Note: the PDK is modified. The flow below ran on ASAP7 with modified .lib files, in which the cells' delays, pin capacitances and power were randomly rescaled. The results are therefore not those of the original ASAP7. The other PDK files (.lef, .gds, wire RC) are unchanged.

==> src/rtl/rice_core_operand_fetch.sv <==
// Operand fetch / issue: reads sources (with execute-result bypass), tracks pending rd in a scoreboard.
// Latency: one cycle from accept to operands on o_ex_*; one instruction per cycle when hazard-free.
// Backpressure: output register holds while o_ex_valid && !i_ex_ready; RAW/WAW hazards drop o_id_ready.
module rice_core_operand_fetch #(
   parameter int XLEN = 32
) (
   input  logic                 i_clk,
   input  logic                 i_rst_n,
   input  logic                 i_flush,
   input  logic                 i_id_valid,
   output logic                 o_id_ready,
   input  logic [XLEN-1:0]      i_id_pc,
   input  logic [4:0]           i_id_rs1,
   input  logic [4:0]           i_id_rs2,
   input  logic [4:0]           i_id_rd,
   input  logic                 i_id_use_rs1,
   input  logic                 i_id_use_rs2,
   input  logic                 i_id_use_rd,
   input  logic [32*XLEN-1:0]   i_register_file,
   input  logic                 i_ex_result_valid,
   input  logic [4:0]           i_ex_result_rd,
   input  logic [XLEN-1:0]      i_ex_result_rd_value,
   input  logic                 i_ex_result_error,
   output logic                 o_ex_valid,
   input  logic                 i_ex_ready,
   output logic [XLEN-1:0]      o_ex_pc,
   output logic [XLEN-1:0]      o_ex_rs1_value,
   output logic [XLEN-1:0]      o_ex_rs2_value,
   output logic [4:0]           o_ex_rd,
   output logic                 o_ex_use_rd
);

   logic [31:0]     r_pending;
   logic            r_ex_valid;
   logic [XLEN-1:0] r_ex_pc;
   logic [XLEN-1:0] r_ex_rs1_value;
   logic [XLEN-1:0] r_ex_rs2_value;
   logic [4:0]      r_ex_rd;
   logic            r_ex_use_rd;

   logic            w_wr_en;
   logic [31:0]     w_clr_vec;
   logic [31:0]     w_set_vec;
   logic [31:0]     w_pend_eff;
   logic            w_raw1;
   logic            w_raw2;
   logic            w_waw;
   logic            w_hazard;
   logic            w_free;
   logic            w_accept;
   logic [XLEN-1:0] w_rs1_value;
   logic [XLEN-1:0] w_rs2_value;

   // Retiring result: which bit clears, and whether the value is architecturally written
   always_comb begin
      w_wr_en   = i_ex_result_valid && (i_ex_result_rd != 5'd0) && !i_ex_result_error;
      w_clr_vec = '0;
      if (i_ex_result_valid) begin
         w_clr_vec[i_ex_result_rd] = 1'b1;
      end
      // An error result still releases its rd; the stale file value flows on and a flush follows
      w_pend_eff = r_pending & ~w_clr_vec;
   end

   // Hazard detection against the scoreboard as it will look after this cycle's clear
   always_comb begin
      w_raw1   = i_id_use_rs1 && (i_id_rs1 != 5'd0) && w_pend_eff[i_id_rs1];
      w_raw2   = i_id_use_rs2 && (i_id_rs2 != 5'd0) && w_pend_eff[i_id_rs2];
      w_waw    = i_id_use_rd  && (i_id_rd  != 5'd0) && w_pend_eff[i_id_rd];
      w_hazard = w_raw1 || w_raw2 || w_waw;
      w_free   = !r_ex_valid || i_ex_ready;
      w_accept = i_id_valid && w_free && !w_hazard && !i_flush;
   end

   assign o_id_ready = w_free && !w_hazard && !i_flush;

   // Source 1 select: x0/unused -> 0, same-cycle writeback bypass, else register file
   always_comb begin
      w_rs1_value = '0;
      if (i_id_use_rs1 && (i_id_rs1 != 5'd0)) begin
         if (w_wr_en && (i_ex_result_rd == i_id_rs1)) w_rs1_value = i_ex_result_rd_value;
         else                                         w_rs1_value = i_register_file[i_id_rs1*XLEN +: XLEN];
      end
   end

   // Source 2 select: same rules as source 1
   always_comb begin
      w_rs2_value = '0;
      if (i_id_use_rs2 && (i_id_rs2 != 5'd0)) begin
         if (w_wr_en && (i_ex_result_rd == i_id_rs2)) w_rs2_value = i_ex_result_rd_value;
         else                                         w_rs2_value = i_register_file[i_id_rs2*XLEN +: XLEN];
      end
   end

   // Destination claimed by an accepted writer; applied after the clear so set wins
   always_comb begin
      w_set_vec = '0;
      if (w_accept && i_id_use_rd && (i_id_rd != 5'd0)) begin
         w_set_vec[i_id_rd] = 1'b1;
      end
   end

   // Scoreboard update; flush wipes everything, bit 0 is kept clear
   always_ff @(posedge i_clk or negedge i_rst_n) begin
      if (!i_rst_n)     r_pending <= '0;
      else if (i_flush) r_pending <= '0;
      else              r_pending <= (w_pend_eff | w_set_vec) & 32'hFFFF_FFFE;
   end

   // Output pipeline register: load on accept, drain when free, hold under backpressure
   always_ff @(posedge i_clk or negedge i_rst_n) begin
      if (!i_rst_n) begin
         r_ex_valid     <= 1'b0;
         r_ex_pc        <= '0;
         r_ex_rs1_value <= '0;
         r_ex_rs2_value <= '0;
         r_ex_rd        <= '0;
         r_ex_use_rd    <= 1'b0;
      end else if (i_flush) begin
         r_ex_valid     <= 1'b0;
      end else if (w_accept) begin
         r_ex_valid     <= 1'b1;
         r_ex_pc        <= i_id_pc;
         r_ex_rs1_value <= w_rs1_value;
         r_ex_rs2_value <= w_rs2_value;
         r_ex_rd        <= i_id_rd;
         r_ex_use_rd    <= i_id_use_rd;
      end else if (w_free) begin
         r_ex_valid     <= 1'b0;
      end
   end

   assign o_ex_valid     = r_ex_valid;
   assign o_ex_pc        = r_ex_pc;
   assign o_ex_rs1_value = r_ex_rs1_value;
   assign o_ex_rs2_value = r_ex_rs2_value;
   assign o_ex_rd        = r_ex_rd;
   assign o_ex_use_rd    = r_ex_use_rd;

endmodule

==> config.mk <==
export PLATFORM = asap7
export DESIGN_NAME = rice_core_operand_fetch
export DESIGN_NICKNAME = d
export VERILOG_FILES = /design/src/rtl/rice_core_operand_fetch.sv
export SDC_FILE = /design/constraint.sdc
export NUM_CORES = 1
export LEC_CHECK = 0
export BUFFER_PORTS_ARGS = -buffer_cell BUFx3_ASAP7_75t_R
export CAP_MARGIN = 10
export CORE_AREA = 1 1 40.4 40.6
export CORNER = WC
export CTS_BUF_LIST = BUFx4_ASAP7_75t_R
export DETAILED_ROUTE_END_ITERATION = 6
export DIE_AREA = 0 0 41.4 41.6
export MAX_ROUTING_LAYER = M5
export PLACE_DENSITY = 0.54
export SKIP_LAST_GASP = 1
export SLEW_MARGIN = 40
export SYNTH_ARGS = -nofsm -noshare
export SYNTH_HDL_FRONTEND = slang
export SYNTH_SLANG_ARGS = --single-unit
export WC_NLDM_LIB_FILES = /design/modified/asap7sc7p5t_AO_RVT_SS_nldm_211120.lib /design/modified/asap7sc7p5t_INVBUF_RVT_SS_nldm_220122.lib /design/modified/asap7sc7p5t_OA_RVT_SS_nldm_211120.lib /design/modified/asap7sc7p5t_SIMPLE_RVT_SS_nldm_211120.lib /design/modified/asap7sc7p5t_SEQ_RVT_SS_nldm_220123.lib
==> constraint.sdc <==
# times in ps, capacitances in fF
create_clock -name i_clk -period 2160 [get_ports i_clk]
set_clock_uncertainty 10 [all_clocks]
set_input_delay 432 -clock i_clk [delete_from_list [all_inputs] [get_ports i_clk]]
set_output_delay 432 -clock i_clk [all_outputs]
set_load 1 [all_outputs]
==> asap7_excerpts/config.mk <==
# From asap7/config.mk (excerpt)
# A value set with ?= is a default, which the design's own settings replace.
export DONT_USE_CELLS          = *x1p*_ASAP7* *xp*_ASAP7*
export DONT_USE_CELLS          += SDF* ICG*
export MIN_ROUTING_LAYER       ?= M2
export MIN_CLK_ROUTING_LAYER   ?= M4
export MAX_ROUTING_LAYER       ?= M7
==> asap7_excerpts/tech.lef <==
# From asap7/lef/asap7_tech_1x_201209.lef (excerpt)
LAYER M1
  TYPE ROUTING ;
  DIRECTION VERTICAL ;
  PITCH 0.036 ;
  WIDTH 0.018 ;
END M1
LAYER M2
  TYPE ROUTING ;
  DIRECTION HORIZONTAL ;
  WIDTH 0.018 ;
  PITCH 0.045 0.036 ;
END M2
LAYER M3
  TYPE ROUTING ;
  DIRECTION VERTICAL ;
  PITCH 0.036 ;
  WIDTH 0.018 ;
END M3
LAYER M4
  TYPE ROUTING ;
  DIRECTION HORIZONTAL ;
  PITCH 0.048 ;
  WIDTH 0.024 ;
END M4
LAYER M5
  TYPE ROUTING ;
  DIRECTION VERTICAL ;
  PITCH 0.048 ;
  WIDTH 0.024 ;
END M5
LAYER M6
  TYPE ROUTING ;
  DIRECTION HORIZONTAL ;
  PITCH 0.064 ;
  WIDTH 0.032 ;
END M6
LAYER M7
  TYPE ROUTING ;
  DIRECTION VERTICAL ;
  PITCH 0.064 ;
  WIDTH 0.032 ;
  TYPE ROUTING ;
  DIRECTION VERTICAL ;
END M7
# From asap7/lef/asap7sc7p5t_28_R_1x_220121a.lef (excerpt)
SITE asap7sc7p5t
  CLASS CORE ;
  SIZE 0.054 BY 0.270 ;
END asap7sc7p5t
==> asap7_excerpts/setRC.tcl <==
# From asap7/setRC.tcl (excerpt)
# kohm/um and fF/um, for estimates until the routed wires are extracted.
set_layer_rc -layer M2 -resistance 4.62311E-02 -capacitance 1.84542E-01
set_layer_rc -layer M3 -resistance 3.63251E-02 -capacitance 1.53955E-01
set_layer_rc -layer M4 -resistance 2.03083E-02 -capacitance 1.89434E-01
set_layer_rc -layer M5 -resistance 1.93005E-02 -capacitance 1.71593E-01
set_layer_rc -layer M6 -resistance 1.18619E-02 -capacitance 1.76146E-01
set_layer_rc -layer M7 -resistance 1.25311E-02 -capacitance 1.47030E-01
set_wire_rc -signal -resistance 3.23151E-02 -capacitance 1.73323E-01
set_wire_rc -clock -resistance 5.13971E-02 -capacitance 1.44549E-01
==> asap7_excerpts/modified/cells.lib <==
/* modified .lib: these are not the original PDK's values */
/* An excerpt, not the whole library; the values are the modified ones that the flow read. It holds,
   for a selection of cell families, the type with the most total area after synthesis (run 1). Some
   cells of the worst setup path after synthesis (run 1) are included. Delay tables are given for
   some arcs of that path, cut to the rows and columns near its slews and loads. Of an arc's
   conditions, only those that set its delay on the path are kept. The other tables are samples, cut
   to their first index points. Units and nominal conditions, the same in each file, are given once.
   Other cells, attributes and tables are omitted. */
/* /design/modified/asap7sc7p5t_AO_RVT_SS_nldm_211120.lib (modified) */
library (asap7sc7p5t_AO_RVT_SS_nldm_211120) {
  delay_model : table_lookup;
  capacitive_load_unit (1,ff);
  leakage_power_unit : "1pW";
  time_unit : "1ps";
  voltage_unit : "1V";
  nom_voltage : 0.63;
  lu_table_template (delay_template_7x7_x1) {
    variable_1 : input_net_transition;
    variable_2 : total_output_net_capacitance;
  }
  cell (AO21x1_ASAP7_75t_R) {
    area : 0.08748;
    leakage_power () {
      value : 1404.1;
    }
    pin (Y) {
      direction : output;
      function : "(A1 * A2) + (B)";
      timing () {
        related_pin : "A1";
        timing_sense : positive_unate;
        timing_type : combinational;
        cell_rise (delay_template_7x7_x1) {
          index_1 ("5, 10, 20");
          index_2 ("0.72, 1.44, 2.88");
          values ( \
            "23.7945, 28.8578, 38.1864", \
            "25.0121, 30.0784, 39.4057", \
            "27.3672, 32.4004, 41.7308" \
          );
        }
      }
    }
    pin (A1) {
      direction : input;
      capacitance : 0.44762;
    }
    pin (A2) {
      direction : input;
      capacitance : 0.459579;
    }
    pin (B) {
      direction : input;
      capacitance : 0.460353;
    }
  }
}
/* /design/modified/asap7sc7p5t_INVBUF_RVT_SS_nldm_220122.lib (modified) */
library (asap7sc7p5t_INVBUF_RVT_SS_nldm_211120) {
  lu_table_template (delay_template_7x7_x1) {
    variable_1 : input_net_transition;
    variable_2 : total_output_net_capacitance;
  }
  cell (BUFx2_ASAP7_75t_R) {
    area : 0.0729;
    leakage_power () {
      value : 3243.75;
    }
    pin (Y) {
      direction : output;
      function : "A";
    }
    pin (A) {
      direction : input;
      capacitance : 0.460915;
    }
  }
  cell (BUFx3_ASAP7_75t_R) {
    area : 0.08748;
    pin (Y) {
      direction : output;
      function : "A";
      timing () {
        related_pin : "A";
        timing_sense : positive_unate;
        timing_type : combinational;
        cell_fall (delay_template_7x7_x1) {
          index_1 ("10, 20");
          index_2 ("2.88, 5.76, 11.52");
          values ( \
            "23.8548, 28.367, 36.361", \
            "26.781, 31.3043, 39.3049" \
          );
        }
      }
    }
    pin (A) {
      direction : input;
      capacitance : 0.534813;
    }
  }
  cell (BUFx6f_ASAP7_75t_R) {
    area : 0.1458;
    pin (Y) {
      direction : output;
      function : "A";
      timing () {
        related_pin : "A";
        timing_sense : positive_unate;
        timing_type : combinational;
        cell_fall (delay_template_7x7_x1) {
          index_1 ("5, 10");
          index_2 ("5.76, 11.52");
          values ( \
            "21.4533, 25.9595", \
            "22.9145, 27.3814" \
          );
        }
      }
    }
    pin (A) {
      direction : input;
      capacitance : 1.01851;
    }
  }
  cell (INVx1_ASAP7_75t_R) {
    area : 0.04374;
    leakage_power () {
      value : 1011.24;
    }
    pin (Y) {
      direction : output;
      function : "!A";
      timing () {
        related_pin : "A";
        timing_sense : negative_unate;
        timing_type : combinational;
        cell_rise (delay_template_7x7_x1) {
          index_1 ("5, 10");
          index_2 ("0.72, 1.44");
          values ( \
            "10.8303, 15.9394", \
            "12.759, 17.9034" \
          );
        }
      }
    }
    pin (A) {
      direction : input;
      capacitance : 0.630855;
    }
  }
}
/* /design/modified/asap7sc7p5t_OA_RVT_SS_nldm_211120.lib (modified) */
library (asap7sc7p5t_OA_RVT_SS_nldm_211120) {
  lu_table_template (delay_template_7x7_x1) {
    variable_1 : input_net_transition;
    variable_2 : total_output_net_capacitance;
  }
  power_lut_template (power_template_7x7_x1) {
    variable_1 : input_transition_time;
    variable_2 : total_output_net_capacitance;
  }
  cell (OA211x2_ASAP7_75t_R) {
    area : 0.11664;
    leakage_power () {
      value : 2379.4;
    }
    pin (Y) {
      direction : output;
      function : "(A1 * B * C) + (A2 * B * C)";
      timing () {
        related_pin : "C";
        timing_sense : positive_unate;
        timing_type : combinational;
        when : "(A1 * A2 * B)";
        cell_fall (delay_template_7x7_x1) {
          index_1 ("10, 20, 40");
          index_2 ("1.44, 2.88");
          values ( \
            "47.7869, 53.0636", \
            "50.6149, 55.9002", \
            "56.85, 62.1057" \
          );
        }
      }
      internal_power () {
        related_pin : "C";
        when : "(!A1 * A2 * B)";
        rise_power (power_template_7x7_x1) {
          index_1 ("5, 10, 20");
          index_2 ("1.44, 2.88, 5.76");
          values ( \
            "0.1269, 0.130225, 0.134953", \
            "0.126303, 0.129638, 0.13441", \
            "0.125252, 0.128852, 0.133558" \
          );
        }
      }
    }
    pin (A1) {
      direction : input;
      capacitance : 0.330338;
    }
    pin (A2) {
      direction : input;
      capacitance : 0.351424;
    }
    pin (B) {
      direction : input;
      capacitance : 0.266408;
    }
    pin (C) {
      direction : input;
      capacitance : 0.273864;
    }
  }
  cell (OA221x2_ASAP7_75t_R) {
    area : 0.23328;
    pin (Y) {
      direction : output;
      function : "(A1 * B1 * C) + (A1 * B2 * C) + (A2 * B1 * C) + (A2 * B2 * C)";
      timing () {
        related_pin : "B2";
        timing_sense : positive_unate;
        timing_type : combinational;
        when : "(A1 * !A2 * !B1 * C)";
        cell_fall (delay_template_7x7_x1) {
          index_1 ("10, 20, 40");
          index_2 ("1.44, 2.88, 5.76, 11.52");
          values ( \
            "41.9934, 47.091, 55.1671, 68.673", \
            "44.1045, 49.1879, 57.2846, 70.7708", \
            "49.241, 54.3217, 62.4034, 75.7245" \
          );
        }
      }
    }
    pin (A1) {
      direction : input;
      capacitance : 0.586479;
    }
    pin (A2) {
      direction : input;
      capacitance : 0.62977;
    }
    pin (B1) {
      direction : input;
      capacitance : 0.573116;
    }
    pin (B2) {
      direction : input;
      capacitance : 0.618427;
    }
    pin (C) {
      direction : input;
      capacitance : 0.612742;
    }
  }
  cell (OA33x2_ASAP7_75t_R) {
    area : 0.1458;
    pin (Y) {
      direction : output;
      function : "(A1 * B1) + (A1 * B2) + (A1 * B3) + (A2 * B1) + (A2 * B2) + (A2 * B3) + (A3 * B1) + (A3 * B2) + (A3 * B3)";
      timing () {
        related_pin : "A2";
        timing_sense : positive_unate;
        timing_type : combinational;
        when : "(!A1 * !A3 * B1 * B2 * !B3)";
        cell_fall (delay_template_7x7_x1) {
          index_1 ("20, 40");
          index_2 ("1.44, 2.88");
          values ( \
            "54.4328, 60.301", \
            "58.2038, 64.0582" \
          );
        }
      }
    }
    pin (A1) {
      direction : input;
      capacitance : 0.347093;
    }
    pin (A2) {
      direction : input;
      capacitance : 0.326517;
    }
    pin (A3) {
      direction : input;
      capacitance : 0.37157;
    }
    pin (B1) {
      direction : input;
      capacitance : 0.370354;
    }
    pin (B2) {
      direction : input;
      capacitance : 0.355953;
    }
    pin (B3) {
      direction : input;
      capacitance : 0.396594;
    }
  }
}
/* /design/modified/asap7sc7p5t_SIMPLE_RVT_SS_nldm_211120.lib (modified) */
library (asap7sc7p5t_SIMPLE_RVT_SS_nldm_211120) {
  lu_table_template (delay_template_7x7_x1) {
    variable_1 : input_net_transition;
    variable_2 : total_output_net_capacitance;
  }
  power_lut_template (power_template_7x7_x1) {
    variable_1 : input_transition_time;
    variable_2 : total_output_net_capacitance;
  }
  cell (AND2x2_ASAP7_75t_R) {
    area : 0.08748;
    pin (Y) {
      direction : output;
      function : "(A * B)";
      timing () {
        related_pin : "A";
        timing_sense : positive_unate;
        timing_type : combinational;
        cell_fall (delay_template_7x7_x1) {
          index_1 ("10, 20, 40");
          index_2 ("1.44, 2.88");
          values ( \
            "38.5737, 44.4044", \
            "42.9313, 48.7758", \
            "52.043, 57.8656" \
          );
        }
      }
    }
    pin (A) {
      direction : input;
      capacitance : 0.389322;
    }
    pin (B) {
      direction : input;
      capacitance : 0.426638;
    }
  }
  cell (AND3x1_ASAP7_75t_R) {
    area : 0.08748;
    leakage_power () {
      value : 2623.57;
    }
    pin (Y) {
      direction : output;
      function : "(A * B * C)";
    }
    pin (A) {
      direction : input;
      capacitance : 0.477341;
    }
    pin (B) {
      direction : input;
      capacitance : 0.444686;
    }
    pin (C) {
      direction : input;
      capacitance : 0.443998;
    }
  }
  cell (NAND2x1_ASAP7_75t_R) {
    area : 0.08748;
    leakage_power () {
      value : 968.905;
    }
    pin (Y) {
      direction : output;
      function : "(!A) + (!B)";
      timing () {
        related_pin : "A";
        timing_sense : negative_unate;
        timing_type : combinational;
        cell_rise (delay_template_7x7_x1) {
          index_1 ("5, 10, 20");
          index_2 ("0.72, 1.44, 2.88");
          values ( \
            "18.8702, 24.8537, 36.5686", \
            "20.943, 26.9779, 38.7414", \
            "25.4027, 31.401, 43.1649" \
          );
        }
      }
      internal_power () {
        related_pin : "B";
        rise_power (power_template_7x7_x1) {
          index_1 ("5, 10");
          index_2 ("0.72, 1.44");
          values ( \
            "0.120771, 0.124548", \
            "0.11581, 0.12054" \
          );
        }
      }
    }
    pin (A) {
      direction : input;
      capacitance : 0.934148;
    }
    pin (B) {
      direction : input;
      capacitance : 0.933688;
    }
  }
  cell (NOR2x1_ASAP7_75t_R) {
    area : 0.08748;
    leakage_power () {
      value : 1406.63;
    }
    pin (Y) {
      direction : output;
      function : "(!A * !B)";
      timing () {
        related_pin : "A";
        timing_sense : negative_unate;
        timing_type : combinational;
        cell_rise (delay_template_7x7_x1) {
          index_1 ("5, 10, 20");
          index_2 ("0.72, 1.44");
          values ( \
            "15.7575, 21.0121", \
            "17.6018, 22.8954", \
            "20.7945, 26.1276" \
          );
        }
      }
    }
    pin (A) {
      direction : input;
      capacitance : 0.761566;
    }
    pin (B) {
      direction : input;
      capacitance : 0.77408;
    }
  }
  cell (OR3x1_ASAP7_75t_R) {
    area : 0.08748;
    leakage_power () {
      value : 1454.11;
    }
    pin (Y) {
      direction : output;
      function : "(A) + (B) + (C)";
    }
    pin (A) {
      direction : input;
      capacitance : 0.494261;
    }
    pin (B) {
      direction : input;
      capacitance : 0.459813;
    }
    pin (C) {
      direction : input;
      capacitance : 0.460282;
    }
  }
  cell (OR4x1_ASAP7_75t_R) {
    area : 0.10206;
    pin (Y) {
      direction : output;
      function : "(A) + (B) + (C) + (D)";
      timing () {
        related_pin : "D";
        timing_sense : positive_unate;
        timing_type : combinational;
        cell_fall (delay_template_7x7_x1) {
          index_1 ("5, 10, 20, 40");
          index_2 ("0.72, 1.44");
          values ( \
            "53.4692, 59.3876", \
            "54.4355, 60.3666", \
            "56.1227, 62.0615", \
            "59.1183, 65.0641" \
          );
        }
      }
    }
    pin (A) {
      direction : input;
      capacitance : 0.498589;
    }
    pin (B) {
      direction : input;
      capacitance : 0.458892;
    }
    pin (C) {
      direction : input;
      capacitance : 0.455268;
    }
    pin (D) {
      direction : input;
      capacitance : 0.472451;
    }
  }
  cell (TIEHIx1_ASAP7_75t_R) {
    area : 0.04374;
    leakage_power () {
      value : 0.959242;
    }
    pin (H) {
      direction : output;
      function : "1";
    }
  }
  cell (XOR2x2_ASAP7_75t_R) {
    area : 0.16038;
    leakage_power () {
      value : 5858.92;
    }
    pin (Y) {
      direction : output;
      function : "(A * !B) + (!A * B)";
      timing () {
        related_pin : "A";
        timing_sense : positive_unate;
        timing_type : combinational;
        when : "!B";
        cell_rise (delay_template_7x7_x1) {
          index_1 ("5, 10, 20");
          index_2 ("1.44, 2.88, 5.76");
          values ( \
            "38.552, 45.6777, 57.9553", \
            "40.2519, 47.3624, 59.6313", \
            "43.1802, 50.2905, 62.5396" \
          );
        }
      }
    }
    pin (A) {
      direction : input;
      capacitance : 0.669331;
    }
    pin (B) {
      direction : input;
      capacitance : 0.711913;
    }
  }
}
/* /design/modified/asap7sc7p5t_SEQ_RVT_SS_nldm_220123.lib (modified) */
library (asap7sc7p5t_SEQ_RVT_SS_nldm_220123) {
  lu_table_template (delay_template_7x7) {
    variable_1 : input_net_transition;
    variable_2 : total_output_net_capacitance;
  }
  power_lut_template (passive_power_template_7x1) {
    variable_1 : input_transition_time;
  }
  cell (DFFASRHQNx1_ASAP7_75t_R) {
    area : 0.37908;
    leakage_power () {
      value : 6126.72;
    }
    pin (QN) {
      direction : output;
      function : "IQN";
      timing () {
        related_pin : "CLK";
        timing_sense : non_unate;
        timing_type : rising_edge;
        cell_rise (delay_template_7x7) {
          index_1 ("5, 10, 20");
          index_2 ("0.72, 1.44");
          values ( \
            "93.5098, 103.592", \
            "95.7938, 105.894", \
            "100.405, 110.515" \
          );
        }
      }
    }
    pin (CLK) {
      direction : input;
      capacitance : 0.325487;
      internal_power () {
        when : "(!D * !RESETN * !SETN * !QN)";
        rise_power (passive_power_template_7x1) {
          index_1 ("5, 10, 20");
          values ( \
            "0.15071, 0.149594, 0.147826" \
          );
        }
      }
    }
    pin (D) {
      direction : input;
      capacitance : 0.395858;
    }
    pin (RESETN) {
      direction : input;
      capacitance : 0.528019;
    }
    pin (SETN) {
      direction : input;
      capacitance : 0.769807;
    }
    ff (IQN,IQNN) {
      clear : "!SETN";
      clocked_on : "CLK";
      next_state : "!D";
      preset : "!RESETN";
    }
  }
}
(results with the modified .lib)
# [Yosys cells after proc, flatten, opt, wreduce, memory -nomap -nowiden]
# Cells that the tools add are included.
[classes] order_cmp=6 n_eq_ne=2 n_shift=2 mux=20 bitwise_logic=4 reduce_logical=32
[op_table] cell="$shiftx 1024x11->32" count=2
[op_table] cell="$mux 32" count=7
[op_table] cell="$and 32x32->32" count=1
[op_table] cell="$not 32->32" count=1
[op_table] cell="$or 32x32->32" count=1
[op_table] cell="$lt 5x6->1 const B" count=4
[op_table] cell="$reduce_bool 5->1" count=4
[op_table] cell="$logic_and 1x1->1" count=19
[op_table] cell="$bmux 1 s5" count=3
[op_table] cell="$demux 1 s5" count=2
[op_table] cell="$eq 5x5->1" count=2
[op_table] cell="$ge 5x1->1 const B" count=2
[op_table] cell="$mux 1" count=8
[op_table] cell="$logic_not 1->1" count=4
[op_table] cell="$logic_or 1x1->1" count=3
[op_table] cell="$reduce_bool 3->1" count=1
[op_table] cell="$reduce_and 2->1" count=1
[op_table] cell="$not 1->1" count=1
[totals] reg_bits=135 input_bits=1118 output_inout_bits=104

# [Logic depth before layout (Yosys ltp)]
# Gate-level depths: netlist (run 1).
[logic_depth] depth_word=20 ltp_mapped=13 depth_no_buf=9

# [Worst setup path after synthesis (run 1)]
# OpenSTA, ideal clock, no wires.
[synth_path] kind="in2out" start="in i_ex_result_rd[1]" end="out o_id_ready" arrival_time_ps=868.1 t_required_ps=1718.0 slack_ps=849.9 path_stages=10 path_buffers=2 path_cell_list="BUFx6f -> AND2x4 -> BUFx3 -> AND5x1 -> OA33x2 -> OA211x2 -> OR4x1 -> OA211x2 -> OA221x2 -> AND2x2"
[synth_between] elab_chain_cells=15 word_cells_on_any_way=22 cone_classes="order compare (2); mux (9); bitwise (2); reduce/logical (9)"
[synth_rtl] item="from (decl)" line="21" text="input logic [4:0] i_ex_result_rd,"
[synth_rtl] item="$lt 5x6->1 (not written as such) or $ge 5x1->1 (tied branches)" line="59" text="w_clr_vec[i_ex_result_rd] = 1'b1;"
[synth_rtl] item="$logic_and 1x1->1 (not written as such)" line="59"
[synth_rtl] item="$mux 1 (not written as such)" line="59"
[synth_rtl] item="$demux 1 s5 (*)" line="59"
[synth_rtl] item="$mux 32 (*)" line="58" text="if (i_ex_result_valid) begin"
[synth_rtl] item="$not 32->32 (*)" line="62" text="w_pend_eff = r_pending & ~w_clr_vec;"
[synth_rtl] item="$and 32x32->32 (*)" line="62"
[synth_rtl] item="$bmux 1 s5 (on tied branches)" line="67, 68"
[synth_rtl] item="$mux 1 (on tied branches)" line="67, 68"
[synth_rtl] item="$logic_and 1x1->1 (on tied branches)" line="67, 68"
[synth_rtl] item="$logic_or 1x1->1" line="70" text="w_hazard = w_raw1 || w_raw2 || w_waw;"
[synth_rtl] item="$logic_or 1x1->1 (*)" line="70"
[synth_rtl] item="$logic_not 1->1 (*)" line="75" text="assign o_id_ready = w_free && !w_hazard && !i_flush;"
[synth_rtl] item="$logic_and 1x1->1 (*) (2 in series)" line="75"
[synth_rtl] item="to (decl)" line="11" text="output logic o_id_ready,"
# Mark *: on every way between the ends. The rest lies on a longest branch, timed or not. The select of a mux whose other input is x is not followed.

# [Worst setup path in the final report (run 1)]
[layout_path] start="in i_id_rs1[0]" end="out o_id_ready"
[layout_between] elab_chain_cells=8 word_cells_on_any_way=10 cone_classes="mux (2); reduce/logical (8)"
[layout_rtl] item="from (decl)" line="13" text="input logic [4:0] i_id_rs1,"
[layout_rtl] item="$bmux 1 s5 or $reduce_bool 5->1 (tied branches)" line="67" text="w_raw1 = i_id_use_rs1 && (i_id_rs1 != 5'd0) && w_pend_eff[i_id_rs1];"
[layout_rtl] item="$mux 1 (not written as such) or $logic_and 1x1->1 (tied branches)" line="67"
[layout_rtl] item="$logic_and 1x1->1 (*)" line="67"
[layout_rtl] item="$logic_or 1x1->1 (*) (2 in series)" line="70"
[layout_rtl] item="$logic_not 1->1 (*)" line="75"
[layout_rtl] item="$logic_and 1x1->1 (*) (2 in series)" line="75"
# Marked as above.

# [Use of the excerpt's cells after synthesis (run 1)]
[synth_cell_usage] cell_type="OA211x2" count=1012 total_area_um2=118.040
[synth_cell_usage] cell_type="NAND2x1" count=753 total_area_um2=65.872
[synth_cell_usage] cell_type="DFFASRHQNx1" count=134 total_area_um2=50.797
[synth_cell_usage] cell_type="AO21x1" count=445 total_area_um2=38.929
[synth_cell_usage] cell_type="OR3x1" count=436 total_area_um2=38.141
[synth_cell_usage] cell_type="BUFx2" count=507 total_area_um2=36.960
[synth_cell_usage] cell_type="INVx1" count=639 total_area_um2=27.950
[synth_cell_usage] cell_type="NOR2x1" count=190 total_area_um2=16.621
[synth_cell_usage] cell_type="AND3x1" count=155 total_area_um2=13.559
[synth_cell_usage] cell_type="AND2x2" count=35 total_area_um2=3.062
[synth_cell_usage] cell_type="OA33x2" count=14 total_area_um2=2.041
[synth_cell_usage] cell_type="OR4x1" count=19 total_area_um2=1.939
[synth_cell_usage] cell_type="XOR2x2" count=10 total_area_um2=1.604
[synth_cell_usage] cell_type="BUFx3" count=10 total_area_um2=0.875
[synth_cell_usage] cell_type="OA221x2" count=3 total_area_um2=0.700
[synth_cell_usage] cell_type="BUFx6f" count=1 total_area_um2=0.146
[synth_cell_usage] cell_type="TIEHIx1" count=1 total_area_um2=0.044
[synth_cell_usage] cell_type="types not in the excerpt (21)" count=424 total_area_um2=51.190
[synth_cell_usage] cell_type="total" count=4788 total_area_um2=468.470

# [Cell delays on the worst setup path before layout (run 1)]
# OpenSTA, ideal clock, no wires.
[synth_launch] kind="in2out" port_arrival_ps=432.0
[synth_path_arcs] cell_type="BUFx6f" arc="A->Y" edges="fall->fall" in_slew_ps=0.0 fanout=10 output_load_fF=6.36 cell_delay_ps=20.5 out_arrival_ps=452.5
[synth_path_arcs] cell_type="AND2x4" arc="A->Y" edges="fall->fall" in_slew_ps=14.4 fanout=2 output_load_fF=0.93 cell_delay_ps=35.3 out_arrival_ps=487.7
[synth_path_arcs] cell_type="BUFx3" arc="A->Y" edges="fall->fall" in_slew_ps=12.8 fanout=10 output_load_fF=4.35 cell_delay_ps=27.0 out_arrival_ps=514.7
[synth_path_arcs] cell_type="AND5x1" arc="E->Y" edges="fall->fall" in_slew_ps=17.6 fanout=4 output_load_fF=1.48 cell_delay_ps=52.2 out_arrival_ps=566.9
[synth_path_arcs] cell_type="OA33x2" arc="A2->Y" edges="fall->fall" in_slew_ps=26.7 fanout=1 output_load_fF=0.27 cell_delay_ps=50.9 out_arrival_ps=617.8
[synth_path_arcs] cell_type="OA211x2" arc="C->Y" edges="fall->fall" in_slew_ps=17.4 fanout=1 output_load_fF=0.47 cell_delay_ps=46.3 out_arrival_ps=664.1
[synth_path_arcs] cell_type="OR4x1" arc="D->Y" edges="fall->fall" in_slew_ps=16.4 fanout=1 output_load_fF=0.27 cell_delay_ps=51.8 out_arrival_ps=715.9
[synth_path_arcs] cell_type="OA211x2" arc="C->Y" edges="fall->fall" in_slew_ps=16.6 fanout=1 output_load_fF=0.61 cell_delay_ps=46.6 out_arrival_ps=762.5
[synth_path_arcs] cell_type="OA221x2" arc="B2->Y" edges="fall->fall" in_slew_ps=17.0 fanout=9 output_load_fF=5.30 cell_delay_ps=55.4 out_arrival_ps=817.9
[synth_path_arcs] cell_type="AND2x2" arc="A->Y" edges="fall->fall" in_slew_ps=34.0 fanout=3 output_load_fF=1.66 cell_delay_ps=50.2 out_arrival_ps=868.1
[synth_capture] arrival_time_ps=868.1 t_required_ps=1718.0 slack_ps=849.9

(results with the modified .lib)
==> metrics list, run 1 <==
- Status: finished clean
- For the worst setup path, the data arrival time is 954 ps.
- After filler insertion, the fill cell instance count of the layout stands at 8550.
- After layout, the worst path uses 64.6% of the clock period.
- Max-cap violations in this run came to 0.
* Transition time of the tightest slew-check pin: 204 ps
- Global-route layer with the greatest usage: M2
- Clock-pin slew of the registers on the worst-case setup and hold paths: 28 ps
- Global routing finished with a remaining overflow of 0.
* Combinational Power Share: 72.4%
* Number of input and output port buffers inserted: 1221
- Summed instance area of the synthesized netlist: 468 sq um
* Placed instance count: 6083
- The detail route stage leaves a number of antenna-violating nets equal to 0.
* Sw frac: 47.5%
* Violation count after the first detailed-routing iteration: 1620
- The share of total power dissipated in the clock network is 9.8%.
- Fin util: 37.8%
- Summed negative setup slack over all endpoints: 0 ps
* M2 track demand over resource: 37.8%
- Worst Setup End Kind: output pin
- Via count: 55.1k
- The worst path needs 1396 ps of the cycle, external delays included.
* Post-CTS setup buffer count: 0
* Number of unique standard cell types used by synthesis: 38
* Total number of yosys warnings: 1
* TritonRoute pass-1 iters: 7
- Global placement routability congestion: 0.768
- Summing the sequential cell areas from Yosys gives 10.8% of the chip area.
- Layout overhead on the synthesized area: 25.2%
- Static timing analysis puts the maximum clock frequency at 716 MHz.
- Worst VDD drop: 0.000318 V
* Maximum level of the CTS H-tree: 4
- Detailed Route WL: 28100 um
- Via count of the first global-routing pass: 45.9k
* Sw power: 0.000144 W
* Synth Register Bits: 134
- Y dimension of the die: 41.6 um
* Sequential share of power: 17.9%
- The HPWL after detailed placement is 22400 um.
- CP Data Required Time: 1718 ps
- For this configuration, the core starts out at a cell density of 30.2%.
- Dominant register cell in the synthesized netlist: DFFASRHQNx1_ASAP7_75t_R
* Internal power consumption: 0.000151 W
- Summing internal, switching and leakage power gives 0.000304 W.
- Clock tree synthesis selected as its root buffer the cell BUFx4_ASAP7_75t_R.
- Setup repair after global routing left no endpoint under its margin.
- Count of mapped cells out of synthesis: 4788
- TritonCTS built the clock tree.
- The clock net in this run drives a total of 134 sinks.
- After synthesis, the mean cell area works out to 0.0978 sq um.
- Static leakage: 8900 nW
- Crit path kind: in -> out
- Minimum setup slack among reg-to-reg paths: 1340 ps
- 0 antenna diodes ended up in the layout.
- Die ar.: 1720 sq um
* Count of boundary I/O pins: 1222
- Setup violations remaining at the end of the flow were counted as 0.
- Path type of the worst min-delay path: reg -> reg
- For this run, the number of standard cells in the final layout without fillers is 6170.
* Final number of hold-violating endpoints: 0
- Maximum number of pins on one net before global-route repair: 113
- After the last flow step, the layout net total stands at 6909.
- For this run, global-route usage on M4 was measured as 9.42%.
- M3 layer wire length in the routed design: 13100 um
- Sum of routed wire segments on M2: 9050 um
* Amount of wire on M4 after detailed routing: 4330 um
* Vias per cell: 8.92
- Gates resized during post-CTS repair numbered 0.
- M3 capacity usage during global routing: 37.3%
* Total global-route track usage: 24.1%
- Clock latency on the worst-skew pair, taken at its later pin, is 92 ps.
- Counting along the longest clock path gives a buffer depth of 2.
- In the routed design, unresolved DRC markers number 0.
- Num rows: 146
- Critical path startpoint category: input pin
- Worst Path Max Fanout: 48
- After detailed routing, the average wire length per cell comes to 4.56 um.
* Async set or reset register ratio after synthesis: 100%
* CTS Buf Count: 17
- The number of hold buffers added after CTS was 0.
- In this run the tightest slew margin relative to its limit is 36.2%.
* Wire length of the first global-routing pass: 36300 um
- The count of pins over their slew limit is 0.
- In the final layout, the share of cells above drive strength 1 is 44.8%.
- Die X: 41.4 um
* Power density of the placed cells: 518 nW/um^2
* Core Area: 1550 sq um
## layout make-up
cell class              count  area (sq um)  area share [%]
multi-input cells        3495           352            60.0
repair buffers           1369           136            23.2
flip-flops and latches    134          50.8            8.66
inverters                 640          28.4            4.84
well taps                 366          10.7            1.82
tie cells                 134          5.86            1.00
clock buffers              19          1.94           0.331
clock inverters            13         0.933           0.159
## cell usage after synthesis, types with 3 or more instances
library cell | number | area share, %
AO32x1_ASAP7_75t_R | 10 | 0.25
INVx1_ASAP7_75t_R | 639 | 6.0
OA31x2_ASAP7_75t_R | 3 | 0.14
AOI21x1_ASAP7_75t_R | 70 | 1.7
OA33x2_ASAP7_75t_R | 14 | 0.44
AND3x1_ASAP7_75t_R | 155 | 2.9
NOR2x1_ASAP7_75t_R | 190 | 3.5
BUFx2_ASAP7_75t_R | 507 | 7.9
AND5x1_ASAP7_75t_R | 12 | 0.30
XOR2x2_ASAP7_75t_R | 10 | 0.34
OR4x1_ASAP7_75t_R | 19 | 0.41
AND2x2_ASAP7_75t_R | 35 | 0.65
NAND2x1_ASAP7_75t_R | 753 | 14
BUFx3_ASAP7_75t_R | 10 | 0.19
OAI22x1_ASAP7_75t_R | 37 | 1.2
OR5x1_ASAP7_75t_R | 4 | 0.10
DFFASRHQNx1_ASAP7_75t_R | 134 | 11
AND4x1_ASAP7_75t_R | 14 | 0.31
AO221x1_ASAP7_75t_R | 62 | 1.9
OA221x2_ASAP7_75t_R | 3 | 0.15
OA211x2_ASAP7_75t_R | 1012 | 25
OAI21x1_ASAP7_75t_R | 86 | 2.1
AO21x1_ASAP7_75t_R | 445 | 8.3
AOI211x1_ASAP7_75t_R | 9 | 0.34
OR3x1_ASAP7_75t_R | 436 | 8.1
OA21x2_ASAP7_75t_R | 25 | 0.54
OR2x2_ASAP7_75t_R | 77 | 1.4
AO211x2_ASAP7_75t_R | 3 | 0.15
## layout by cell type, fill, tap and decap left out, drive strengths merged, types with 77 or more instances in the layout
cell type | netlist | layout
NOR2 | 190 | 190
INV | 640 | 653
AND3 | 155 | 155
AO21 | 445 | 445
OAI21 | 86 | 86
NAND2 | 754 | 754
OR2 | 77 | 77
OA211 | 1012 | 1012
OR3 | 436 | 436
BUF | 518 | 1388
DFFASRHQN | 134 | 134
TIEHI | 1 | 134
## worst paths after layout
check / from / endpoint / cells past startpoint
worst max-delay path: i_id_rs1[0] / o_id_ready / 10
worst min-delay path: o_ex_rs1_value[31] / o_ex_rs1_value[31] / 1
worst max register to register: r_pending[15] / o_ex_rd[4] / 14
worst min register to register: o_ex_rs1_value[31] / o_ex_rs1_value[31] / 1
max in group asynchronous: i_rst_n / o_ex_rs1_value[26] / 4
min in group asynchronous: i_rst_n / o_ex_pc[23] / 1
## power groups by stage
stage	sequential (W)	clock, W	combinational, W
finish	0.0000543	0.0000297	0.000220
global route	0.0000549	0.0000315	0.000228
CTS	0.0000542	0.0000296	0.000213
detailed placement	0.0000550	0	0.000213
global placement	0.0000548	0	0.000210
floorplan	0.0000530	0	0.000127
## critical path: stages
cell and delay, ps:
BUFx8_ASAP7_75t_R 42, INVx4_ASAP7_75t_R 61, NAND2x1_ASAP7_75t_R 57, OA33x2_ASAP7_75t_R 62, OA211x2_ASAP7_75t_R 47, OR4x1_ASAP7_75t_R 53, OA211x2_ASAP7_75t_R 52, OA221x2_ASAP7_75t_R 47
AND2x2_ASAP7_75t_R 47, BUFx3_ASAP7_75t_R 25
## stage by stage
step | hold WS, ps | worst slack (ps) | instance area [sq um]
2_1_floorplan | 84.2 | 850 | 474
3_3_place_gp | 87.6 | 748 | 562
3_5_place_dp | 88.4 | 753 | 568
4_1_cts | 88.2 | 751 | 571
5_1_grt | 90.5 | 758 | 586
6_report | 87.6 | 764 | 586
## registers in the layout, summed over array words and instances (netlist names)
signal          flops
o_ex_pc            32
o_ex_rd             5
o_ex_rs1_value     32
o_ex_rs2_value     32
o_ex_use_rd         1
o_ex_valid          1
r_pending          31
## metal layers
metal | part of all wire [%] | up-vias
M1 | - | 18800
M2 | 32 | 29900
M3 | 46 | 5408
M4 | 15 | 910
M5 | 6.0 | 0
M6 | 0 | 0
M7 | 0 | -
## cell families after synthesis
kind of cell | share of synthesized area [%]
AND/OR/NAND/NOR | 32.0
flip-flops | 10.8
XOR/XNOR | 0.342
AO/OA/AOI/OAI | 42.7
buffers and inverters | 14.1
other | 0.00934
(Power assumes the default switching activity.)
==> inputs of run 2 (changes only) <==
- CORE_AREA: 1 1 40.4 40.6 -> 1 1 40.3 40.5
- DIE_AREA: 0 0 41.4 41.6 -> 0 0 41.3 41.5
- PLACE_DENSITY: 0.54 -> 0.56
- clock period: 2160 -> 1130 ps (I/O delays scaled with it)
(results with the modified .lib)
==> run 2 against run 1 <==
Net effect:
- via count up 0.55%
- flip-flop and latch count unchanged
- die area down 0.48%
- total power up 87%
- combinational power up 86%
- global-route usage down 0.13 points
- largest power group unchanged
==> metrics list, run 2 (synthesis gave the netlist of run 1 again) <==
- The final weighted congestion in routability-driven placement came to 0.749 (was 0.768).
- Clock net sink count: 134 (unchanged)
- The DRC violations left was 0 (unchanged).
* Highest-count cells in the layout ignoring fill and taps: BUFx3_ASAP7_75t_R, OA211x2_ASAP7_75t_R, NAND2x1_ASAP7_75t_R (unchanged)
* Final routed wire length divided by cell count: 4.52 um (was 4.56 um)
* Critical path startpoint category: input pin (unchanged)
- The leakage power is 8710 nW (was 8900 nW).
- Worst Setup End Kind: output pin (unchanged)
- Clk Latency, worst-skew pair: 90 ps (was 92 ps)
- The maximum number of pins on one net before global-route repair came to 110 (was 113).
- Path type of the worst min-delay path: reg -> reg (unchanged)
- GRT Residual Overflow: 0 (unchanged)
- The number of optimization iterations in the first detailed-route pass is 6 (was 7).
- The number of buffers inserted by hold repair at cts was 0 (unchanged).
* Most common library cell in the layout ignoring fill and taps: BUFx3_ASAP7_75t_R (unchanged)
- Final number of hold-violating endpoints: 0 (unchanged)
- Filler Cells Inserted: 8451 (was 8550)
- Wire length of the first global-routing pass: 36100 um (was 36300 um)
- The DRC marker count from the first detailed-route iteration is 1666 (was 1620).
- The CTS H-tree depth came to 4 (unchanged).
* Net count of the finished layout: 6894 (was 6909)
- Count of max-cap constraint violations: 0 (unchanged)
- Detailed Place HPWL: 22300 um (was 22400 um)
- Antenna viol nets, final: 0 (unchanged)
- CP Data Required Time: 894 ps (was 1718 ps)
- The largest fanout of any net on the critical path was 62 (was 48).
- Of the available clock period, the critical path in the final layout requires 95.1%.
- Worst VDD drop: 0.000606 V (was 0.000318 V)
- Launching instance or port of the critical path: i_id_rs1[1] (was i_id_rs1[0])
- CTS Buf Count: 17 (unchanged)
- The worst reg2reg path endpoint was o_ex_rs2_value[15] (was o_ex_rd[4]).
* Post-CTS setup buffer count: 0 (unchanged)
- The fraction of final layout cells sized beyond drive strength 1 was 44.7% (was 44.8%).
- Fin util: 37.6% (was 37.8%)
- The count of buffers inserted at the top-level ports is 1221 (unchanged).
* Die ar.: 1710 sq um (was 1720 sq um)
* Status: finished clean (unchanged)
* Layout overhead on the synthesized area: 24.1% (was 25.2%)
- Final-report setup violation count: 0 (unchanged)
- Die X: 41.3 um (was 41.4 um)
* Minimum setup slack among reg-to-reg paths: 441 ps (was 1340 ps)
- Transition time of the tightest slew-check pin: 212 ps (was 204 ps)
- Count of boundary I/O pins: 1222 (unchanged)
* TritonCTS clock tree: done (unchanged)
- Buffers from clock root to sink, at most: 2 (unchanged)
- The count of pins over their slew limit is 0 (unchanged).
- Initial Utilization: 30.3% (was 30.2%)
* WP data arrival: 838 ps (was 954 ps)
- The detailed-route vias per instance was 8.99 (was 8.92).
- Crit path kind: in -> out (unchanged)
* Power density of the placed cells: 980 nW/um^2 (was 518 nW/um^2)
* Fmax: 931 MHz
- The register clock-pin slew on the reported worst setup and hold paths came to 27 ps (was 28 ps).
* Y dimension of the die: 41.5 um (was 41.6 um)
- Via count of the first global-routing pass: 45.9k (about the same)
- The depth of the most critical reg-to-reg path is 10 (was 14).
- ANT cells: 0 (unchanged)
- Via count: 55.4k (was 55.1k)
- Worst hold start: o_ex_rs2_value[8] (was o_ex_rs1_value[31])
- Number of cells upsized or downsized after cts: 0 (unchanged)
* Total global-route track usage: 24.0% (was 24.1%)
- The worst-case hold path end point was o_ex_rs2_value[8] (was o_ex_rs1_value[31]).
* Post-route cell area: 581 sq um (was 586 sq um)
- The launch point of the worst reg-to-reg path is r_pending[15] (unchanged).
- Hold Path Depth: 1 (unchanged)
- Root buffer cell: BUFx4_ASAP7_75t_R (unchanged)
- The headroom to the max-slew limit is 33.6% (was 36.2%).
* Detailed Route WL: 27800 um (was 28100 um)
- Num rows: 146 (unchanged)
* Final Critical Period: 1074 ps
* Core Area: 1550 sq um (about the same)
- Cell area after placement: 569 sq um (was 568 sq um)
* Setup repair after global routing missed its margin: false (unchanged)
* Summed negative setup slack over all endpoints: 0 ps (unchanged)
==> run 2: per-layer routing <==
layer	global-route usage [%]	wire length (um)	vias up
M5	5.98	1630	0
M6	-	0	0
M2	38.5	9150	30100
M3	37.2	13000	5547
M4	8.24	4070	919
M7	-	0	-
M1	-	-	18800
==> run 2: layout make-up <==
cell class              count  area, sq um  share of cell area (%)
flip-flops and latches    134         50.8                    8.74
well taps                 366         10.7                    1.84
multi-input cells        3495          352                    60.5
tie cells                 134         5.86                    1.01
repair buffers           1354          131                    22.5
clock buffers              19         1.94                   0.334
inverters                 640         28.3                    4.88
clock inverters            13        0.919                   0.158
==> run 2: critical path: stages <==
cell	delay, ps
BUFx12_ASAP7_75t_R	31
BUFx24_ASAP7_75t_R	37
INVx2_ASAP7_75t_R	30
BUFx3_ASAP7_75t_R	52
NAND2x1_ASAP7_75t_R	53
OA33x2_ASAP7_75t_R	54
AND3x1_ASAP7_75t_R	34
OR4x1_ASAP7_75t_R	54
OA211x2_ASAP7_75t_R	52
OA221x2_ASAP7_75t_R	52
AND2x2_ASAP7_75t_R	51
BUFx3_ASAP7_75t_R	25
==> run 2: worst max-delay path by stage <==
stage / end / slack (ps) / depth (start not counted)
final: o_id_ready / 56 / 12
after global routing: o_id_ready / 65 / 12
after CTS: o_id_ready / 115 / 12
after detailed placement: o_id_ready / 115 / 12
after global placement: o_id_ready / 107 / 11
after floorplan: o_id_ready / 232 / 10
==> run 2: power breakdown <==
group / internal, W / switching [W]
clock network: 0.0000159 / 0.0000409
registers: 0.0000872 / 0.0000159
logic: 0.000182 / 0.000218
total: 0.000285 / 0.000275
==> run 2: per-stage QoR <==
stage          setup WS (ps)  power, W  cells  hold WS (ps)
2_1_floorplan            232  0.000339   4921          84.2
3_3_place_gp             107  0.000499   6066          88.1
3_5_place_dp             115  0.000504   6091          89.0
4_1_cts                  115  0.000560   6123          88.5
5_1_grt                 65.0  0.000588   6155          90.4
6_report                55.8  0.000569   6155          88.1
==> inputs of run 3 (changes only) <==
- PLACE_DENSITY: 0.56 -> 0.6
(results with the modified .lib)
==> run 3 against run 2 <==
Net effect:
- flip-flop and latch count unchanged
- total power is 0.27% higher
- count of clock-buffer cells in the layout decreased by 2
- fmax grew 8.0%
- utilization is essentially flat
- cell area hardly changed
- clock power up 1%
- critical path depth down 2
- first-iteration DRC count fell by 13%
- hold slack got worse by 1.7 ps
- sequential power is essentially flat
- largest power group unchanged
- highest routed layer unchanged
==> metrics list, run 3 (synthesis gave the netlist of run 1 again) <==
- The count of standard-cell rows came to 146 (unchanged).
- The DRC violations left came to 0 (unchanged).
- Highest-count cells in the layout ignoring fill and taps: BUFx3_ASAP7_75t_R, OA211x2_ASAP7_75t_R, NAND2x1_ASAP7_75t_R (unchanged)
- Static leakage: 8710 nW (about the same)
* Pins over their slew limit: 0 (unchanged)
- The synthesis-to-layout area growth is 24.1% (about the same).
- The number of nets in the finished design came to 6892 (was 6894).
- Wire length of the first global-routing pass: 36000 um (was 36100 um)
- The cell area power density is 982 nW/um^2 (was 980 nW/um^2).
- Pre-CTS worst setup slack: 143 ps (was 115 ps)
- The buffer depth of the longest clock path is 2 (unchanged).
- GRT Residual Overflow: 0 (unchanged)
- The number of optimization iterations in the first detailed-route pass is 5 (was 6).
- The area used by multi-input combinational logic was 352 sq um (unchanged).
- Min setup slack post-route: 135 ps (was 55.8 ps)
* CP Data Required Time: 894 ps (about the same)
- M3 capacity usage during global routing: 37.2% (about the same)
* Filler Cells Inserted: 8248 (was 8451)
- The M4 routing resource usage after global routing is 8.99% (was 8.24%).
* Detailed Place HPWL: 22300 um (about the same)
- The share of the clock period used by the worst path is 88.0% (was 95.1%).
- Final Critical Period: 995 ps (was 1074 ps)
* Post-CTS setup buffer count: 0 (unchanged)
- Vias per cell: 8.95 (was 8.99)
- Status: finished clean (unchanged).
- Global placement routability congestion: 0.739 (was 0.749)
* Path type of the worst min-delay path: reg -> reg (unchanged)
* Final routed wire length divided by cell count: 4.49 um (was 4.52 um)
- Number of input and output port buffers inserted: 1221 (unchanged)
- Antenna viol nets, final: 0 (unchanged)
- The root buffer selected by CTS is BUFx4_ASAP7_75t_R (unchanged).
- Summed negative setup slack over all endpoints: 0 ps (unchanged)
- Clk Latency, worst-skew pair: 94 ps (was 90 ps)
- The global routing usage summed across all routing layers was 23.8% (was 24.0%).
- Transition time of the tightest slew-check pin: 214 ps (was 212 ps)
* Final worst hold slack: 86.4 ps (was 88.1 ps)
* Via count: 55.0k (was 55.4k)
- The standard cell area after detailed placement came to 570 sq um (was 569 sq um).
- Clock net sink count: 134 (unchanged)
- The headroom to the max-slew limit came to 33.1% (was 33.6%).
- The peak ir drop on the vdd network came to 0.000559 V (was 0.000606 V).
- The maximum number of pins on one net before global-route repair is 115 (was 110).
- The initial standard-cell utilization of the core is 30.3% (unchanged).
* Register Area: 50.8 sq um (unchanged)
* M2 track demand over resource: 37.4% (was 38.5%)
* Count of max-cap constraint violations: 0 (unchanged)
* Detailed Route WL: 27600 um (was 27800 um)
- Maximum level of the CTS H-tree: 4 (unchanged)
- The most used routing layer in global routing is M2 (unchanged).
- CTS Buf Count: 17 (unchanged)
* Worst Path Max Fanout: 80 (was 62)
- The DRC marker count from the first detailed-route iteration was 1457 (was 1666).
* Core Area: 1550 sq um (unchanged)
- The via count of the first global-routing pass was 46.3k (was 45.9k).
- The overall die area is 1710 sq um (unchanged).
- The most common cell after layout, fill and taps aside is BUFx3_ASAP7_75t_R (unchanged).
- The CTS tree is done (unchanged).
* Setup repair after global routing missed its margin: false (unchanged)
* Worst Setup End Kind: output pin (unchanged)
- The register clock-pin slew on the reported worst setup and hold paths came to 29 ps (was 27 ps).
- The fraction of final layout cells sized beyond drive strength 1 was 44.7% (about the same).
- The type of the worst setup path is in -> out (unchanged).
- Final number of hold-violating endpoints: 0 (unchanged)
- Post-route cell area: 581 sq um (about the same)
* WP data arrival: 759 ps (was 838 ps)
- The number of buffers inserted by hold repair at cts is 0 (unchanged).
- Number of cells upsized or downsized after cts: 0 (unchanged)
- Critical path startpoint category: input pin (unchanged)
* Die X: 41.3 um (unchanged)
- The number of endpoints failing setup at the final stage is 0 (unchanged).
* Fmax: 1010 MHz (was 931 MHz)
- Y dimension of the die: 41.5 um (unchanged)
- ANT cells: 0 (unchanged)
* Count of boundary I/O pins: 1222 (unchanged)
[run 3: final timing paths]
| check | depth (start not counted) | from | to | slack, ps |
|---|---|---|---|---|
| worst min register to register | 1 | o_ex_rs2_value[25] | o_ex_rs2_value[25] | 86 |
| worst max register to register | 12 | r_pending[15] | o_ex_rd[3] | 335 |
| worst min-delay path | 1 | o_ex_rs2_value[25] | o_ex_rs2_value[25] | 86 |
| min in group asynchronous | 1 | i_rst_n | o_ex_pc[19] | 113 |
| max in group asynchronous | 4 | i_rst_n | o_ex_pc[9] | 814 |
| worst max-delay path | 10 | i_id_rs1[0] | o_id_ready | 135 |
[run 3: cell type report]
cell class	instances	area share, %
multi-input cells	3495	60.5
repair buffers	1352	22.5
flip-flops and latches	134	8.74
inverters	640	4.88
well taps	366	1.84
tie cells	134	1.01
clock buffers	17	0.298
clock inverters	15	0.201
[run 3: worst max-delay path, cell delays in order]
cell and delay [ps]:
BUFx8_ASAP7_75t_R 44, INVx4_ASAP7_75t_R 71, NAND2x1_ASAP7_75t_R 60, OA33x2_ASAP7_75t_R 64, OA211x2_ASAP7_75t_R 47, OR4x1_ASAP7_75t_R 56
OA211x2_ASAP7_75t_R 51, OA221x2_ASAP7_75t_R 45, AND2x2_ASAP7_75t_R 44, BUFx3_ASAP7_75t_R 25
[run 3: routing by layer]
| layer | wire (um) | part of all wire, % | vias to the layer above |
|---|---|---|---|
| M1 | - | - | 18800 |
| M7 | 0 | 0 | - |
| M5 | 1640 | 5.9 | 0 |
| M2 | 8720 | 32 | 29500 |
| M4 | 4350 | 16 | 955 |
| M3 | 12900 | 47 | 5785 |
| M6 | 0 | 0 | 0 |
[run 3: stage by stage]
| step | std cells | power, W | utilization [%] |
|---|---|---|---|
| finish | 6153 | 0.000571 | 37.6 |
| global route | 6153 | 0.000591 | 37.6 |
| CTS | 6124 | 0.000562 | 37.0 |
| detailed placement | 6092 | 0.000505 | 36.8 |
| global placement | 6064 | 0.000499 | 36.4 |
| floorplan | 4921 | 0.000339 | - |
[run 3: power by group]
group	total, W	internal (W)	switching (W)
logic	0.000409	0.000183	0.000218
registers	0.000105	0.0000872	0.0000170
clock network	0.0000577	0.0000150	0.0000426
total	0.000571	0.000285	0.000277
